File: src/rtl/branch_unit_pkg.sv
// Shared encodings for the program-sequencing stage: op and condition codes,
// flag bit positions, FSM states and the condition evaluator.
package branch_unit_pkg;

   localparam logic [2:0] OP_NOP  = 3'd0;
   localparam logic [2:0] OP_JMP  = 3'd1;
   localparam logic [2:0] OP_CALL = 3'd2;
   localparam logic [2:0] OP_RET  = 3'd3;

   localparam logic [3:0] CC_ALWAYS = 4'd0;
   localparam logic [3:0] CC_Z      = 4'd1;
   localparam logic [3:0] CC_NZ     = 4'd2;
   localparam logic [3:0] CC_C      = 4'd3;
   localparam logic [3:0] CC_NC     = 4'd4;
   localparam logic [3:0] CC_S      = 4'd5;
   localparam logic [3:0] CC_NS     = 4'd6;
   localparam logic [3:0] CC_O      = 4'd7;
   localparam logic [3:0] CC_NO     = 4'd8;
   localparam logic [3:0] CC_LT     = 4'd9;
   localparam logic [3:0] CC_GE     = 4'd10;
   localparam logic [3:0] CC_LEU    = 4'd11;
   localparam logic [3:0] CC_GTU    = 4'd12;

   localparam int FZ = 0;
   localparam int FC = 1;
   localparam int FS = 2;
   localparam int FO = 3;

   typedef enum logic [1:0] {
      ST_RUN   = 2'd0,
      ST_FLUSH = 2'd1,
      ST_ERR   = 2'd2
   } state_t;

   // Codes 13-15 fall through to the default and never take.
   function automatic logic cond_true(input logic [3:0] cc, input logic [3:0] flags);
      logic z, c, s, o, res;
      z = flags[FZ];
      c = flags[FC];
      s = flags[FS];
      o = flags[FO];
      case (cc)
         CC_ALWAYS: res = 1'b1;
         CC_Z:      res = z;
         CC_NZ:     res = !z;
         CC_C:      res = c;
         CC_NC:     res = !c;
         CC_S:      res = s;
         CC_NS:     res = !s;
         CC_O:      res = o;
         CC_NO:     res = !o;
         CC_LT:     res = s ^ o;
         CC_GE:     res = !(s ^ o);
         CC_LEU:    res = c | z;
         CC_GTU:    res = !(c | z);
         default:   res = 1'b0;
      endcase
      return res;
   endfunction

endpackage

File: src/rtl/branch_unit_if.sv
// Decoded control-flow request and fetch-side results of the branch unit.
interface branch_unit_if #(
   parameter int AW = 8,
   parameter int SD = 4
);
   localparam int SPW = $clog2(SD + 1);

   logic          stall;
   logic          en;
   logic [2:0]    op;
   logic [3:0]    cc;
   logic [AW-1:0] target;
   logic [3:0]    flags;
   logic [AW-1:0] pc;
   logic          taken;
   logic          flush;
   logic          err;
   logic [SPW-1:0] sp;

   modport master (
      output stall, en, op, cc, target, flags,
      input  pc, taken, flush, err, sp
   );

   modport slave (
      input  stall, en, op, cc, target, flags,
      output pc, taken, flush, err, sp
   );

endinterface

File: src/rtl/branch_unit_ret_stack.sv
// Return-address LIFO: synchronous push/pop, combinational top-of-stack read.
module ret_stack #(
   parameter int W = 8,
   parameter int D = 4
) (
   input  logic                     clk,
   input  logic                     r,
   input  logic                     push,
   input  logic                     pop,
   input  logic [W-1:0]             din,
   output logic [W-1:0]             top,
   output logic                     full,
   output logic                     empty,
   output logic [$clog2(D+1)-1:0]   count
);
   localparam int CW = $clog2(D + 1);
   localparam int IW = (D > 1) ? $clog2(D) : 1;

   logic [W-1:0]  mem [D];
   logic [CW-1:0] cnt;
   logic [IW-1:0] wr_idx;
   logic [IW-1:0] top_idx;

   assign wr_idx  = cnt[IW-1:0];
   assign top_idx = IW'(cnt - CW'(1));
   assign full    = (cnt == CW'(D));
   assign empty   = (cnt == '0);
   assign count   = cnt;
   assign top     = empty ? '0 : mem[top_idx];

   // Entries carry no reset; only the occupancy count defines what is valid.
   always_ff @(posedge clk) begin
      if (push && !full) mem[wr_idx] <= din;
   end

   always_ff @(posedge clk or negedge r) begin
      if (!r)                  cnt <= '0;
      else if (push && !full)  cnt <= cnt + CW'(1);
      else if (pop && !empty)  cnt <= cnt - CW'(1);
   end

endmodule

File: src/rtl/branch_unit.sv
// Program sequencer: evaluates the condition code against the registered flags
// and steers the fetch PC through jump, call and return with a flush pulse.
module branch_unit
   import branch_unit_pkg::*;
#(
   parameter int AW = 8,
   parameter int SD = 4
) (
   input logic          clk,
   input logic          r,
   branch_unit_if.slave bus
);
   localparam int SPW = $clog2(SD + 1);

   state_t         state;
   logic [AW-1:0]  pc_val;
   logic [AW-1:0]  pc_inc;
   logic           taken_val;
   logic           flush_val;
   logic           err_val;
   logic [AW-1:0]  stk_top;
   logic           stk_full;
   logic           stk_empty;
   logic [SPW-1:0] stk_count;
   logic           active;
   logic           cond_ok;
   logic           do_jmp;
   logic           do_call;
   logic           do_ret;
   logic           push;
   logic           pop;
   logic           fault;
   logic           transfer;

   assign pc_inc = pc_val + AW'(1);

   // A request only counts in RUN with no stall; a stack fault replaces the transfer.
   always_comb begin
      active   = (state == ST_RUN) && !bus.stall && bus.en;
      cond_ok  = cond_true(bus.cc, bus.flags);
      do_jmp   = active && cond_ok && (bus.op == OP_JMP);
      do_call  = active && cond_ok && (bus.op == OP_CALL);
      do_ret   = active && cond_ok && (bus.op == OP_RET);
      push     = do_call && !stk_full;
      pop      = do_ret && !stk_empty;
      fault    = (do_call && stk_full) || (do_ret && stk_empty);
      transfer = do_jmp || push || pop;
   end

   ret_stack #(.W(AW), .D(SD)) u_stack (
      .clk   (clk),
      .r     (r),
      .push  (push),
      .pop   (pop),
      .din   (pc_inc),
      .top   (stk_top),
      .full  (stk_full),
      .empty (stk_empty),
      .count (stk_count)
   );

   // Flush rises on the cycle after taken and stays up while FLUSH is stalled.
   always_ff @(posedge clk or negedge r) begin
      if (!r) begin
         state     <= ST_RUN;
         pc_val    <= '0;
         taken_val <= 1'b0;
         flush_val <= 1'b0;
         err_val   <= 1'b0;
      end else begin
         case (state)
            ST_RUN: begin
               taken_val <= 1'b0;
               flush_val <= 1'b0;
               if (!bus.stall) begin
                  if (fault) begin
                     err_val <= 1'b1;
                     state   <= ST_ERR;
                  end else if (transfer) begin
                     taken_val <= 1'b1;
                     state     <= ST_FLUSH;
                     pc_val    <= pop ? stk_top : bus.target;
                  end else begin
                     pc_val <= pc_inc;
                  end
               end
            end
            ST_FLUSH: begin
               taken_val <= 1'b0;
               flush_val <= 1'b1;
               if (!bus.stall) state <= ST_RUN;
            end
            ST_ERR: begin
               taken_val <= 1'b0;
               flush_val <= 1'b0;
               err_val   <= 1'b1;
            end
            default: state <= ST_RUN;
         endcase
      end
   end

   assign bus.pc    = pc_val;
   assign bus.taken = taken_val;
   assign bus.flush = flush_val;
   assign bus.err   = err_val;
   assign bus.sp    = stk_count;

endmodule

File: src/flat_wrapper.sv
// flat-port wrapper written by rule: the top's interface ports become plain ports
module branch_unit_flat import branch_unit_pkg::*;
#(
   parameter int AW = 8,
   parameter int SD = 4
)
  (clk, r, bus_stall, bus_en, bus_op, bus_cc, bus_target, bus_flags, bus_pc, bus_taken, bus_flush, bus_err, bus_sp);
  branch_unit_if #(.AW(AW), .SD(SD)) bus_i ();
  input logic clk;
  input logic r;
  input wire logic [$bits(bus_i.stall)-1:0] bus_stall;
  input wire logic [$bits(bus_i.en)-1:0] bus_en;
  input wire logic [$bits(bus_i.op)-1:0] bus_op;
  input wire logic [$bits(bus_i.cc)-1:0] bus_cc;
  input wire logic [$bits(bus_i.target)-1:0] bus_target;
  input wire logic [$bits(bus_i.flags)-1:0] bus_flags;
  output wire logic [$bits(bus_i.pc)-1:0] bus_pc;
  output wire logic [$bits(bus_i.taken)-1:0] bus_taken;
  output wire logic [$bits(bus_i.flush)-1:0] bus_flush;
  output wire logic [$bits(bus_i.err)-1:0] bus_err;
  output wire logic [$bits(bus_i.sp)-1:0] bus_sp;
  assign bus_i.stall = bus_stall;
  assign bus_i.en = bus_en;
  assign bus_i.op = bus_op;
  assign bus_i.cc = bus_cc;
  assign bus_i.target = bus_target;
  assign bus_i.flags = bus_flags;
  assign bus_pc = bus_i.pc;
  assign bus_taken = bus_i.taken;
  assign bus_flush = bus_i.flush;
  assign bus_err = bus_i.err;
  assign bus_sp = bus_i.sp;
  branch_unit #(.AW(AW), .SD(SD)) u_core (.clk(clk), .r(r), .bus(bus_i));
endmodule
File: config.mk
export PLATFORM = ihp-sg13g2
export DESIGN_NAME = branch_unit_flat
export DESIGN_NICKNAME = d
export VERILOG_FILES = /design/src/rtl/branch_unit_pkg.sv /design/src/rtl/branch_unit_if.sv /design/src/rtl/branch_unit_ret_stack.sv /design/src/rtl/branch_unit.sv /design/src/flat_wrapper.sv
export SDC_FILE = /design/constraint.sdc
export NUM_CORES = 1
export LEC_CHECK = 0
export BUFFER_PORTS_ARGS = -buffer_cell sg13g2_buf_2
export CORE_UTILIZATION = 28
export CTS_CLUSTER_SIZE = 5
export DETAILED_ROUTE_END_ITERATION = 16
export MAX_ROUTING_LAYER = Metal4
export SLEW_MARGIN = 5
export SYNTH_ARGS = -nofsm -noshare
export SYNTH_HDL_FRONTEND = slang
export SYNTH_SLANG_ARGS = --single-unit
File: constraint.sdc
create_clock -name clk -period 2.9 [get_ports clk]
set_input_delay 0.29 -clock clk [delete_from_list [all_inputs] [get_ports clk]]
set_output_delay 0.29 -clock clk [all_outputs]
set_load 0.005 [all_outputs]
======== Word level (Yosys, flattened, before mapping) ========
Memories as Yosys holds them, arrays and structs flattened.
Index checks and enable logic that the tools add are counted.
storage, ports and cells
  output and inout bits ................... 14
  logic and storage cells ................. 94
  bits in writable memories ............... 32
  memories ................................ 1
  input port bits ......................... 23
  register bits ........................... 16
operators by class
  add/sub/neg operators ................... 3
  reductions and logical operators ........ 36
  multiplexer cells ....................... 21
  equal/unequal tests ..................... 22
  bitwise logic cells ..................... 5
memory list
  memory              depth  width  read ports  clocked after memory_dff  wr ports  RTL line                     RTL
  u_core.u_stack.mem  4      8      1           0                         1         branch_unit_ret_stack.sv:19  logic [W-1:0] mem [D];
operator list
  cell                                                 count
  two-way mux 8 bit                                    3
  equality test 4 bit, second input constant           5
  equality test 4 x 3 -> 1 bit, second input constant  4
  one-hot mux 1 bit (13 select lines)                  1
  logical AND 1 bit                                    12
  zero test 1 bit                                      9
  adder 8 x 1 -> 8 bit, second input constant          1
  equality test 4 x 2 -> 1 bit, second input constant  2
  two-way mux 2 bit                                    4
  nonzero test 2 bit                                   4
  two-way mux 1 bit                                    7
  equality test 3 x 2 -> 1 bit, second input constant  2
  two-way mux 3 bit                                    2
  one-hot mux 1 bit (2 select lines)                   3
  one-hot mux 2 bit (3 select lines)                   1
  AND reduction 3 bit                                  2
  equality test 4 x 1 -> 1 bit, second input constant  1
  zero test 4 bit                                      1
  inequality test 2 bit, second input constant         2
  AND reduction 4 bit                                  1
  OR reduction 2 bit                                   2
  adder 3 x 1 -> 3 bit, second input constant          1
  equality test 3 x 1 -> 1 bit, second input constant  1
  equality test 3 bit, second input constant           1
  other kinds (11)                                     15

======== Logic depth before layout (Yosys ltp) ========
Gate-level depths: netlist (run 1).
  depth in word-level cells ............... 12
  mapped depth ............................ 9

======== Hierarchy ========
A second synthesis (run 1) with hierarchy kept.
unflattened totals
  cell total of the unflattened synthesis .. 275
  area total of the unflattened synthesis .. 5,094.6 µm²
modules (own cells, without submodules)
  module       cells each  instances  seq. area each (µm²)  area an instance (µm²)
  ret_stack    136         1          1,714.6               3,022.8
  branch_unit  139         1          636.9                 2,071.8

======== Worst setup path before layout (run 1) ========
Ideal clock, no wire load.
  kind .................................... input port to flip-flop
  start point ............................. input port bus_stall
  end point ............................... memory u_core.u_stack.mem[3][0]
  library setup time ...................... 0.118 ns
  path slack .............................. 1.438 ns
  cell stages on the path ................. 9
  arrival ................................. 1.344 ns
  path buffers ............................ 3
  cell sequence ........................... nor3_2 -> buf_8 -> nand2_2 -> or3_1 -> a22oi_1 -> buf_8 -> nand4_1 -> buf_4 -> mux2_1
between the ends
  cells in the longest elaborated chain, start to end .. 9
RTL lines
  what                                     RTL line                     RTL
  start, declared                          flat_wrapper.sv:11           input wire logic [$bits(bus_i.stall)-1:0] bus_stall;
  zero test 1 bit                          branch_unit.sv:39            active = (state == ST_RUN) && !bus.stall && bus.en;
  logical AND 1 bit (2 in a row)           branch_unit.sv:39
  logical AND 1 bit (2 in a row)           branch_unit.sv:42            do_call = active && cond_ok && (bus.op == OP_CALL);
  logical AND 1 bit                        branch_unit.sv:44            push = do_call && !stk_full;
  logical AND 1 bit                        branch_unit_ret_stack.sv:33  if (push && !full) mem[wr_idx] <= din;
  two-way mux 1 bit                        branch_unit_ret_stack.sv:33
  two-way mux 1 bit (not written as such)  branch_unit_ret_stack.sv:33
  end, declared                            branch_unit_ret_stack.sv:19
Every way passes these cells.

======== Worst setup path after layout (run 1) ========
  start point ............................. input port bus_cc[1]
  end point ............................... memory u_core.u_stack.mem[0][4]
between the ends
  cells in the longest elaborated chain, start to end .. 8
  elaborated cells on any way between the ends .. 20
RTL lines
  what                                         RTL line                     RTL
  start, declared                              flat_wrapper.sv:14           input wire logic [$bits(bus_i.cc)-1:0] bus_cc;
  equality test 4 bit (tied with other cells)  branch_unit_pkg.sv:42        case (cc)
  one-hot mux 1 bit (13 select lines) (*)      branch_unit_pkg.sv:42
  logical AND 1 bit (*) (2 in a row)           branch_unit.sv:42
  logical AND 1 bit (*)                        branch_unit.sv:44
  logical AND 1 bit (*)                        branch_unit_ret_stack.sv:33
  two-way mux 1 bit (*)                        branch_unit_ret_stack.sv:33
  two-way mux 1 bit (not written as such) (*)  branch_unit_ret_stack.sv:33
Mark *: on every way between the ends. The rest lies on a longest branch, timed or not.

==> results.md, run 1 <==
* Status: finished clean
* Die area at between 0.02 and 0.03 mm2
* Worst Path Required at ~3.0 ns
* Core region area at 0.0170 mm2
* Max Transition Viols Final at 0
* Cell taking the most area after synthesis: dfrbpq_1
* Tightest Pin Transition at 0.636 ns
* CTS tree: built
* Fin crit share at around two thirds
* Final cell count without fillers at ~330
* Clock root cell: buf_4
* Max Fanout on Critical Path at 8
* Nets at between 300 and 400
* Cell Chain, Critical Path: buf_2, buf_1, and2_1, a22oi_1, nand4_1, a22oi_1, buf_1, nand3_1, mux2_1
* Share of cells above drive strength 1 at between 10% and 20%
* Crit start category: primary input
* Fmax at ~0.52 GHz
* R2R cell count at 7
* Most frequent cells after synthesis: 48 x dfrbpq_1, 41 x mux2_1, 23 x nand3_1
* Synth top area share at 47.9%
* Cell family with most CP delay: simple AND/OR/NAND/NOR gates
* Buffer count from post-CTS setup fixing at 0
* Antenna Violating Nets Remaining at 0
* Worst vdd ir at 1950 uV
* Post-Syn Instances at 251
* Initial Util at roughly 29%
* WP buf/inv at 3
* First-pass GRT wire length at 14500 um
* Via count at around 2100
* Routability-driven placement congestion ratio at about 0.57
* CTS H-tree depth at 3
* Hold_ws at approximately 0.23 ns
* Crit path arrival time at about 2.0 ns
* Port buffer count at 36
* Setup_tns at 0 ns
* Crit-path slowest cell: nand3_1
* Overall Power at 1260 uW
* Footprint of the multi-input gates at roughly 0.0023 mm2
* I/O pin count at 37
* Vias in the first global route at ~2200
* Static Leak at approximately 0.73 uW
* Initial DRC count at 90
* Die X at ~170 um
* Top_reg_cell synth: dfrbpq_1
* PostCTS Resize Cnt at 0
* GRT Total Usage at between 6 and 7%
* Syn. warnings at 1
* Post-Syn Area at slightly below 0.005 mm2
* Die Height at 167 um
* DR WL Metal4 at 186 um
* Wire per inst at 28.3 um
* Clk Latency, worst-skew pair at ~0.24 ns
* Setup violators final at 0
* DR WL Metal3 at roughly 4700 um
* FF-to-FF setup slack at 1.00 ns
* DRC viols at 0
* Cell count after placement at approximately 320
* # diodes at 0
* Crit. End Element: flop
* Routed vias/inst at about 6.3
* Synth unique cells at 33
* Initial antenna violation count at 0
* Critical path class: in2reg
* Post-Route WL at roughly 9400 um
* DR pass1 iterations at 4
* Setup Skew at 0.00677 ns
* PwrDens at 226 mW/mm2
* Syn avg cell area at just under 20 um2
* Pre-CTS WS at 0.746 ns
* Tap cells at 0
* Top cells by area, synth: dfrbpq_1 48%, mux2_1 15%, mux4_1 6.2%, nand3_1 4.2%, nand3b_1 1.8%
* Unrepaired setup endpoints after global routing: false
* Reg2reg end: u_core.u_stack.mem[0][4]$_DFFE_PP_
* Top-count cell post-synth: dfrbpq_1
* Row cnt at 34
* Max-Cap Viols at 0
* Final min period at 1.91 ns
* Detailed placer's ending HPWL at about 7200 um
* Max_slew headroom at about three quarters
* Seq/Total Area, Yosys at around 48%
* Total CTS buffers at 9
* Final worst slack at just under 1 ns
* WL Metal2 at ~4500 um
* Clock Sinks at 48
* CTS Buffer Depth at 2
* Max-fanout violation count at 0
* Clock-pin slew on the worst setup and hold paths at about 0.050 ns
* Count of hold-fix buffers inserted at cts at 0
* Reg-to-Reg Start: u_core.state[1]$_DFFE_PN0P_
* Area Overhead vs Synth at 13.3%
* Worst path max stage delay at around 0.44 ns
* Pin count of the biggest net entering global routing at 9
* Overflow after GRT at 0
* Hold Vio Cnt, Final at 0
* Worst Hold Class: in2async
* Reg area at between 0.002 and 0.0025 mm2
* Synth Register Bits at 48
* FILL cells at approximately 1100
[metal layers]
| layer | vias to the layer above | part of all wire [%] | global-route usage, % |
|---|---|---|---|
| Metal4 | 0 | 2.0 | 0 |
| Metal3 | 42 | 50 | 8.33 |
| Metal5 | - | 0 | - |
| Metal2 | 968 | 48 | 10.5 |
| Metal1 | 1086 | - | - |
[how the worst max path moves through the flow]
stage                   start                                  to  slack [ns]  cells after the start
finish              bus_cc[1]  u_core.u_stack.mem[0][4]$_DFFE_PP_        0.99                      9
global route        bus_cc[1]  u_core.u_stack.mem[0][4]$_DFFE_PP_        0.84                      9
CTS                 bus_cc[1]  u_core.u_stack.mem[0][4]$_DFFE_PP_         1.0                      9
detailed placement  bus_cc[1]  u_core.u_stack.mem[0][4]$_DFFE_PP_        0.75                      9
floorplan           bus_stall  u_core.u_stack.mem[3][0]$_DFFE_PP_        1.44                      9
global placement    bus_cc[1]  u_core.u_stack.mem[0][2]$_DFFE_PP_        0.81                      9
[worst reg2reg max path: stages, from the launching register on]
cell,delay [ns]
dfrbpq_1,0.23
nor3_2,0.16
and3_1,0.16
a22oi_1,0.10
a22oi_1,0.28
buf_1,0.19
nand3_1,0.44
mux2_1,0.23
[layout make-up]
class                           count  area share [%]
Sequential cell                    48            42.2
Tie cell                           32            4.17
Multi-Input combinational cell    177            41.9
Timing Repair Buffer               56            8.47
Clock buffer                        9            2.35
Inverter                            9           0.880
[kinds of logic (layout without fill, tap and decap cells)]
family	Yosys count	in the layout	synth area share (%)
multiplexers	49	49	21.3
other	1	32	0.148
flip-flops	48	48	47.9
buffers and inverters	25	74	4.54
XOR/XNOR	8	8	2.36
AND/OR/NAND/NOR	94	94	18.1
AO/OA/AOI/OAI	26	26	5.65
[placed cells by master (no fill, tap or decap), drive strengths merged]
| cell type | n |
|---|---|
| nand4 | 8 |
| nor2b | 5 |
| nand2 | 13 |
| a21o | 3 |
| and2 | 6 |
| inv | 9 |
| nor4 | 2 |
| nand2b | 6 |
| tiehi | 32 |
| and4 | 1 |
| buf | 65 |
| nand3 | 23 |
| or3 | 3 |
| o21ai | 9 |
| nor2 | 10 |
| nor3 | 5 |
| dfrbpq | 48 |
| and3 | 1 |
| xor2 | 4 |
| or2 | 4 |
| mux2 | 41 |
| a21oi | 5 |
| mux4 | 8 |
| nand3b | 7 |
| a22oi | 5 |
| xnor2 | 4 |
| a221oi | 4 |
[flip-flops by register name, summed over array words and instances, names as in the netlist]
register / count
u_core.bus.err: 1
u_core.bus.flush: 1
u_core.bus.pc: 8
u_core.bus.taken: 1
u_core.state: 2
u_core.u_stack.count: 3
u_core.u_stack.mem: 32
[stage by stage]
| step | cell area (um2) | utilization [%] |
|---|---|---|
| detailed placement | 5440 | 32.0 |
| floorplan | 5140 | - |
| finish | 5570 | 32.8 |
| global route | 5570 | 32.8 |
| global placement | 5440 | 32.0 |
| CTS | 5570 | 32.8 |
[power breakdown]
part           total, uW  internal, uW  switching [uW]
logic               88.7          41.0            47.7
clock network        261           114             146
registers            907           896            10.7
Power figures use the tool's default switching activity.
==> inputs of run 2 (changes only) <==
==> constraint.sdc (replaced) <==
create_clock -name clk -period 1.6 [get_ports clk]
set_input_delay 0.16 -clock clk [delete_from_list [all_inputs] [get_ports clk]]
set_output_delay 0.16 -clock clk [all_outputs]
set_load 0.005 [all_outputs]
==> run 2 against run 1 <==
Sequential power grew 81%. Critical path depth fell by 3. Clock power up 80%. Non-clock buffer count increased by 8. Largest cell class unchanged.
==> results.md, run 2 (synthesis gave the netlist of run 1 again) <==
* Tightest Pin Transition at 0.341 ns (-0.294 ns)
* Reg-to-Reg Start: u_core.bus.pc[1]$_DFFE_PN0P_
* CTS tree: built
* Setup Skew at 0.00470 ns (-0.00207 ns)
* PostCTS Resize Cnt at 0 (unchanged)
* Initial DRC count at 114 (+27%)
* Clock root cell: buf_4
* Fin crit share at 90.6%
* Max_slew headroom at 86.4% (+12 points)
* Row cnt at 34 (unchanged)
* Routed vias/inst at 6.23 (-1.6%)
* Commonest cells after routing, fill and taps aside: 48 x dfrbpq_1, 45 x buf_2, 41 x mux2_1
* Largest Register: u_core.u_stack.mem
* Pin count of the biggest net entering global routing at 9 (unchanged)
* Routability-driven placement congestion ratio at 0.602 (+4.9%)
* First-pass GRT wire length at 15100 um (+4.4%)
* I/O pin count at 37 (unchanged)
* Crit start category: flop
* Area Overhead vs Synth at 15.1%
* Vias in the first global route at 2244 (+0.49%)
* Wire per inst at 28.2 um (-0.13%)
* Max-fanout violation count at 0 (unchanged)
* Hold_ws at 0.114 ns (-0.121 ns)
* Clk Latency, worst-skew pair at 0.24 ns (about the same)
* Post-Route WL at 9570 um (+2.3%)
* Final min period at 1.45 ns
* HP Start: bus_stall
* Clock Sinks at 48 (unchanged)
* NetSw at 367 uW (+79%)
* Static Leak at 0.726 uW (-0.65%)
* Via count at 2112 (+0.76%)
* Max-Cap Viols at 0 (unchanged)
* Max Fanout on Critical Path at 7 (-1)
* Worst vdd ir at 1980 uV (+1.7%)
* Total CTS buffers at 9 (unchanged)
* FILL cells at 1118 (unchanged)
* Worst Hold Class: in2reg
* Status: finished clean
* Die area at 0.0280 mm2 (unchanged)
* Overflow after GRT at 0 (unchanged)
* Initial antenna violation count at 0 (unchanged)
* Max Transition Viols Final at 0 (unchanged)
* Share of cells above drive strength 1 at 17.4% (+2.9 points)
* PwrDens at 402 mW/mm2 (+78%)
* Unrepaired setup endpoints after global routing: false
* Antenna Violating Nets Remaining at 0 (unchanged)
* Commonest non-fill, non-tap cell in the layout: dfrbpq_1
* Internal power at 1910 uW (+81%)
* Die Height at 167 um (unchanged)
* DRC viols at 0 (unchanged)
* Clock-pin slew on the worst setup and hold paths at 0.05 ns (about the same)
* Reg power frac at 72.2% (about the same)
* Crit. End Element: flop
* Pre-CTS WS at -0.00584 ns (-0.752 ns)
* Hold Vio Cnt, Final at 0 (unchanged)
* DR WL Metal3 at 4590 um (-2.2%)
* # diodes at 0 (unchanged)
* Initial Util at 29.0% (unchanged)
* Die X at 167 um (unchanged)
* Sw Share at 16.1% (-0.16 points)
* Crit path arrival time at 1.57 ns (-0.45 ns)
* Critical path class: reg2reg
* Core region area at 0.0170 mm2 (unchanged)
* DR pass1 iterations at 6 (+2)
* Setup violators final at 0 (unchanged)
* WL Metal2 at 4790 um (+6.8%)
* Fmax at roughly 0.7 GHz
* Final worst slack at 0.151 ns (-0.843 ns)
* Detailed placer's ending HPWL at 7320 um (+2.1%)
* Max layer used: Metal4
* CTS Buffer Depth at 2 (unchanged)
* Buffer count from post-CTS setup fixing at 0 (unchanged)
* Count of hold-fix buffers inserted at cts at 0 (unchanged)
* GRT Total Usage at 6.73% (+0.27 points)
* Tap cells at 0 (unchanged)
* CTS H-tree depth at 3 (unchanged)
* Crit path from: u_core.bus.pc[1]$_DFFE_PN0P_
* Worst Path Required at 1.72 ns (-1.30 ns)
* DR WL Metal4 at 197 um (+5.9%)
* Max FFs per register at 32 (unchanged)
* Comb pwr share at 7.1% (about the same)
* Clock network power share at 20.6% (-0.2 points)
* Nets at 364 (+2.2%)
* Port buffer count at 36 (unchanged)
==> run 2: changes by cell type in the layout (fill, tap and decap cells not counted) <==
cell   delta
buf_1     -3
buf_2     +9
buf_4     +2
==> run 2: worst paths after layout <==
check	endpoint	slack [ns]	depth (start not counted)
max reg2reg	u_core.bus.pc[7]$_DFFE_PN0P_	0.15	6
min	u_core.state[0]$_DFFE_PN0P_	0.11	3
min in group asynchronous	u_core.u_stack.count[2]$_DFFE_PN0P_	0.13	1
min reg2reg	u_core.bus.taken$_DFFE_PN0P_	0.31	2
max in group asynchronous	u_core.bus.pc[3]$_DFFE_PN0P_	1.15	2
max	u_core.bus.pc[7]$_DFFE_PN0P_	0.15	6
==> run 2: per-stage QoR <==
stage,setup TNS [ns],utilization (%),total power [uW],cell area [um2],std cells
after global routing,0,33.3,2360,5660,339
final,0,33.3,2280,5660,339
after detailed placement,-0.00584,32.5,1830,5510,328
after global placement,0,32.5,1820,5510,328
after floorplan,0,-,1760,5140,282
after CTS,0,33.2,2290,5640,337
==> run 2: layout make-up <==
class                           count  area, um2  share of cell area (%)
Sequential cell                    48       2350                    41.6
Multi-Input combinational cell    177       2330                    41.2
Timing Repair Buffer               64        561                    9.91
Tie cell                           32        232                    4.11
Clock buffer                        9        131                    2.31
Inverter                            9       49.0                   0.866
==> run 2: critical path: stages, from the launching register on <==
cell      delay, ns
dfrbpq_1       0.29
nand3_1        0.17
nor2_1         0.24
nand4_1        0.21
xnor2_1        0.24
nand3b_1       0.13
nand3_1        0.05
==> run 2: power by group through the flow <==
| stage | Combinational [uW] | Sequential, uW | Clock, uW |
|---|---|---|---|
| 6_report | 162 | 1640 | 470 |
| 5_1_grt | 180 | 1640 | 535 |
| 4_1_cts | 161 | 1640 | 483 |
| 3_5_place_dp | 161 | 1670 | 0 |
| 3_3_place_gp | 158 | 1660 | 0 |
| 2_1_floorplan | 97.4 | 1660 | 0 |
==> run 2: routing by layer <==
metal / global-route usage [%] / up-vias
Metal2: 11.2 / 960
Metal5: - / -
Metal4: 0.0813 / 0
Metal1: - / 1100
Metal3: 8.43 / 52
==> inputs of run 3 (changes only) <==
--- a/config.mk
+++ b/config.mk
@@ -10,6 +10,7 @@
 export CTS_CLUSTER_SIZE = 5
 export DETAILED_ROUTE_END_ITERATION = 16
 export MAX_ROUTING_LAYER = Metal4
+export REMOVE_ABC_BUFFERS = 1
 export SLEW_MARGIN = 5
 export SYNTH_ARGS = -nofsm -noshare
 export SYNTH_HDL_FRONTEND = slang
==> run 3 against run 2 <==
Maximum frequency shrank 2.6%. Sequential share of layout area is essentially flat. Global-route usage shrank 0.083 points. Clock power grew 0.9%. Flip-flop and latch count is the same. Final area grew 0.19%. Die area is the same. Clock skew grew 0.0018 ns. Worst setup slack lost 0.039 ns. Critical path depth grew 3. Non-clock buffer count grew 3. Critical endpoint is now u_core.u_stack.mem[1][0]$_DFFE_PP_. Largest power group unchanged.
==> results.md, run 3 (synthesis gave the netlist of run 1 again) <==
* Design area at 0.00567 mm2 (+0.19%)
* Die X at 167 um (unchanged)
* Footprint of the multi-input gates at 0.00233 mm2 (unchanged)
* Pin count of the biggest net entering global routing at 9 (unchanged)
* Max Transition Viols Final at 0 (unchanged)
* Vias in the first global route at 2216 (-1.2%)
* Initial Util at 29.0% (unchanged)
* Fin crit share at 93.0% (+2.5 points)
* Fmax at 0.672 GHz (-2.6%)
* Tap cells at 0 (unchanged)
* Max FFs per register at 32 (unchanged)
* Row cnt at 34 (unchanged)
* Post-layout util at 33.4% (+0.064 points)
* DR WL Metal4 at 249 um (+26%)
* Setup_tns at 0 ns (unchanged)
* # diodes at 0 (unchanged)
* Nets at 367 (+0.82%)
* Clock Sinks at 48 (unchanged)
* Via count at 2117 (+0.24%)
* Count of hold-fix buffers inserted at cts at 0 (unchanged)
* Core region area at 0.0170 mm2 (unchanged)
* Max-fanout violation count at 0 (unchanged)
* CTS Buffer Depth at 2 (unchanged)
* Antenna Violating Nets Remaining at 0 (unchanged)
* Pre-CTS WS at 0.0486 ns (+0.0544 ns)
* FILL cells at 1109 (-0.81%)
* DRC viols at 0 (unchanged)
* Max Fanout on Critical Path at 8 (+1)
* Area Overhead vs Synth at 15.3%
* Reg2reg end: u_core.u_stack.mem[1][0]$_DFFE_PP_
* Reg-to-Reg Start: u_core.state[1]$_DFFE_PN0P_
* First-pass GRT wire length at 14900 um (-1.1%)
* Overflow after GRT at 0 (unchanged)
* Crit path to: u_core.u_stack.mem[1][0]$_DFFE_PP_
* DR WL Metal3 at 4640 um (+1.1%)
* Clock root cell: buf_4
* Crit start category: flop
* GRT Total Usage at 6.65% (-0.083 points)
* Setup Skew at 0.00648 ns (+0.00178 ns)
* Share of cells above drive strength 1 at 16.4% (-1.0 points)
* Commonest cells after routing, fill and taps aside: 47 x dfrbpq_1, 42 x buf_2, 41 x mux2_1
* Clock-pin slew on the worst setup and hold paths at 0.05 ns (about the same)
* FF-to-FF setup slack at 0.11 ns (-0.04 ns)
* DR pass1 iterations at 4 (-2)
* Crit path from: u_core.state[1]$_DFFE_PN0P_
* Detailed placer's ending HPWL at 7230 um (-1.3%)
* Status: finished clean
* Static Leak at 0.729 uW (+0.42%)
* Commonest non-fill, non-tap cell in the layout: dfrbpq_1
* Post-Route WL at 9420 um (-1.6%)
* Total CTS buffers at 9 (unchanged)
* Max-Cap Viols at 0 (unchanged)
* Worst Hold Class: in2reg
* PwrDens at 403 mW/mm2 (+0.16%)
* Crit path arrival time at 1.60 ns (+0.03 ns)
* Max_slew headroom at 85.6% (-0.81 points)
* Die Height at 167 um (unchanged)
* CTS H-tree depth at 3 (unchanged)
* Port buffer count at 36 (unchanged)
* Overall Power at 2280 uW (+0.35%)
* Final worst slack at 0.111 ns (-0.0394 ns)
* Tightest Pin Transition at 0.362 ns (+0.0204 ns)
* Routed vias/inst at 6.19 (-0.64%)
* Worst vdd ir at 5800 uV (+190%)
* Initial DRC count at 89 (-22%)
* CTS tree: built
* Routability-driven placement congestion ratio at 0.592 (-1.6%)
* Die area at 0.0280 mm2 (unchanged)
* Crit. End Element: flop
* WL Metal2 at 4530 um (-5.3%)
* Clk Latency, worst-skew pair at 0.23 ns (about the same)
* Reg area at 0.00235 mm2 (about the same)
* Hold Vio Cnt, Final at 0 (unchanged)
* Wire per inst at 27.5 um (-2.5%)
* Final min period at 1.49 ns (+0.0394 ns)
* Initial antenna violation count at 0 (unchanged)
* Area after DPL at 0.00550 mm2 (about the same)
* Setup violators final at 0 (unchanged)
* Critical path class: reg2reg
* R2R cell count at 9 (+3)
* I/O pin count at 37 (unchanged)
* Worst Path Required at 1.71 ns (about the same)
* Largest Register: u_core.u_stack.mem
==> run 3: critical path, cell delays in order, from the launching register on <==
cell and delay [ns]:
dfrbpq_2 0.22, nor3_2 0.12, buf_1 0.12, nand2_2 0.05, or3_1 0.17, a22oi_1 0.11, buf_2 0.12, nand4_1 0.11
buf_2 0.19, mux2_1 0.17
==> run 3: how the worst min path moves through the flow <==
stage,slack [ns],start,to,cells past startpoint
floorplan,0.26,r,u_core.bus.err$_DFFE_PN0P_,0
global placement,0.30,u_core.bus.taken$_DFFE_PN0P_,u_core.bus.taken$_DFFE_PN0P_,2
detailed placement,0.30,u_core.bus.err$_DFFE_PN0P_,u_core.bus.err$_DFFE_PN0P_,1
CTS,0.1,bus_stall,u_core.state[0]$_DFFE_PN0P_,3
global route,0.1,bus_stall,u_core.state[0]$_DFFE_PN0P_,3
finish,0.12,bus_stall,u_core.state[0]$_DFFE_PN0P_,3
==> run 3: metrics by stage <==
stage | instances | hold WS (ns)
floorplan | 266 | 0.257
global placement | 330 | 0.297
detailed placement | 330 | 0.297
CTS | 339 | 0.0998
global route | 342 | 0.0968
finish | 342 | 0.116
==> run 3: power by group <==
group          total (uW)  internal [uW]  switching, uW
Sequential           1630           1620           9.57
Clock                 474            207            266
Combinational         176           77.4           98.2
==> run 3: cell type report <==
type / instances / share of cell area [%]
Inverter: 9 / 0.865
Timing Repair Buffer: 67 / 10.1
Tie cell: 32 / 4.10
Multi-Input combinational cell: 177 / 41.1
Sequential cell: 48 / 41.5
Clock buffer: 9 / 2.31
==> run 3: repair_timing <==
action                                  4_1_cts  5_1_grt
endpoints found under the setup margin        0       41
setup buffers                                 0        3
resized for setup                             0        3
==> run 3: metal layers <==
layer	track usage, %	part of all wire [%]	up-vias
Metal1	-	-	1111
Metal2	10.9	48	964
Metal3	8.45	49	42
Metal4	0	2.6	0
Metal5	-	0	-
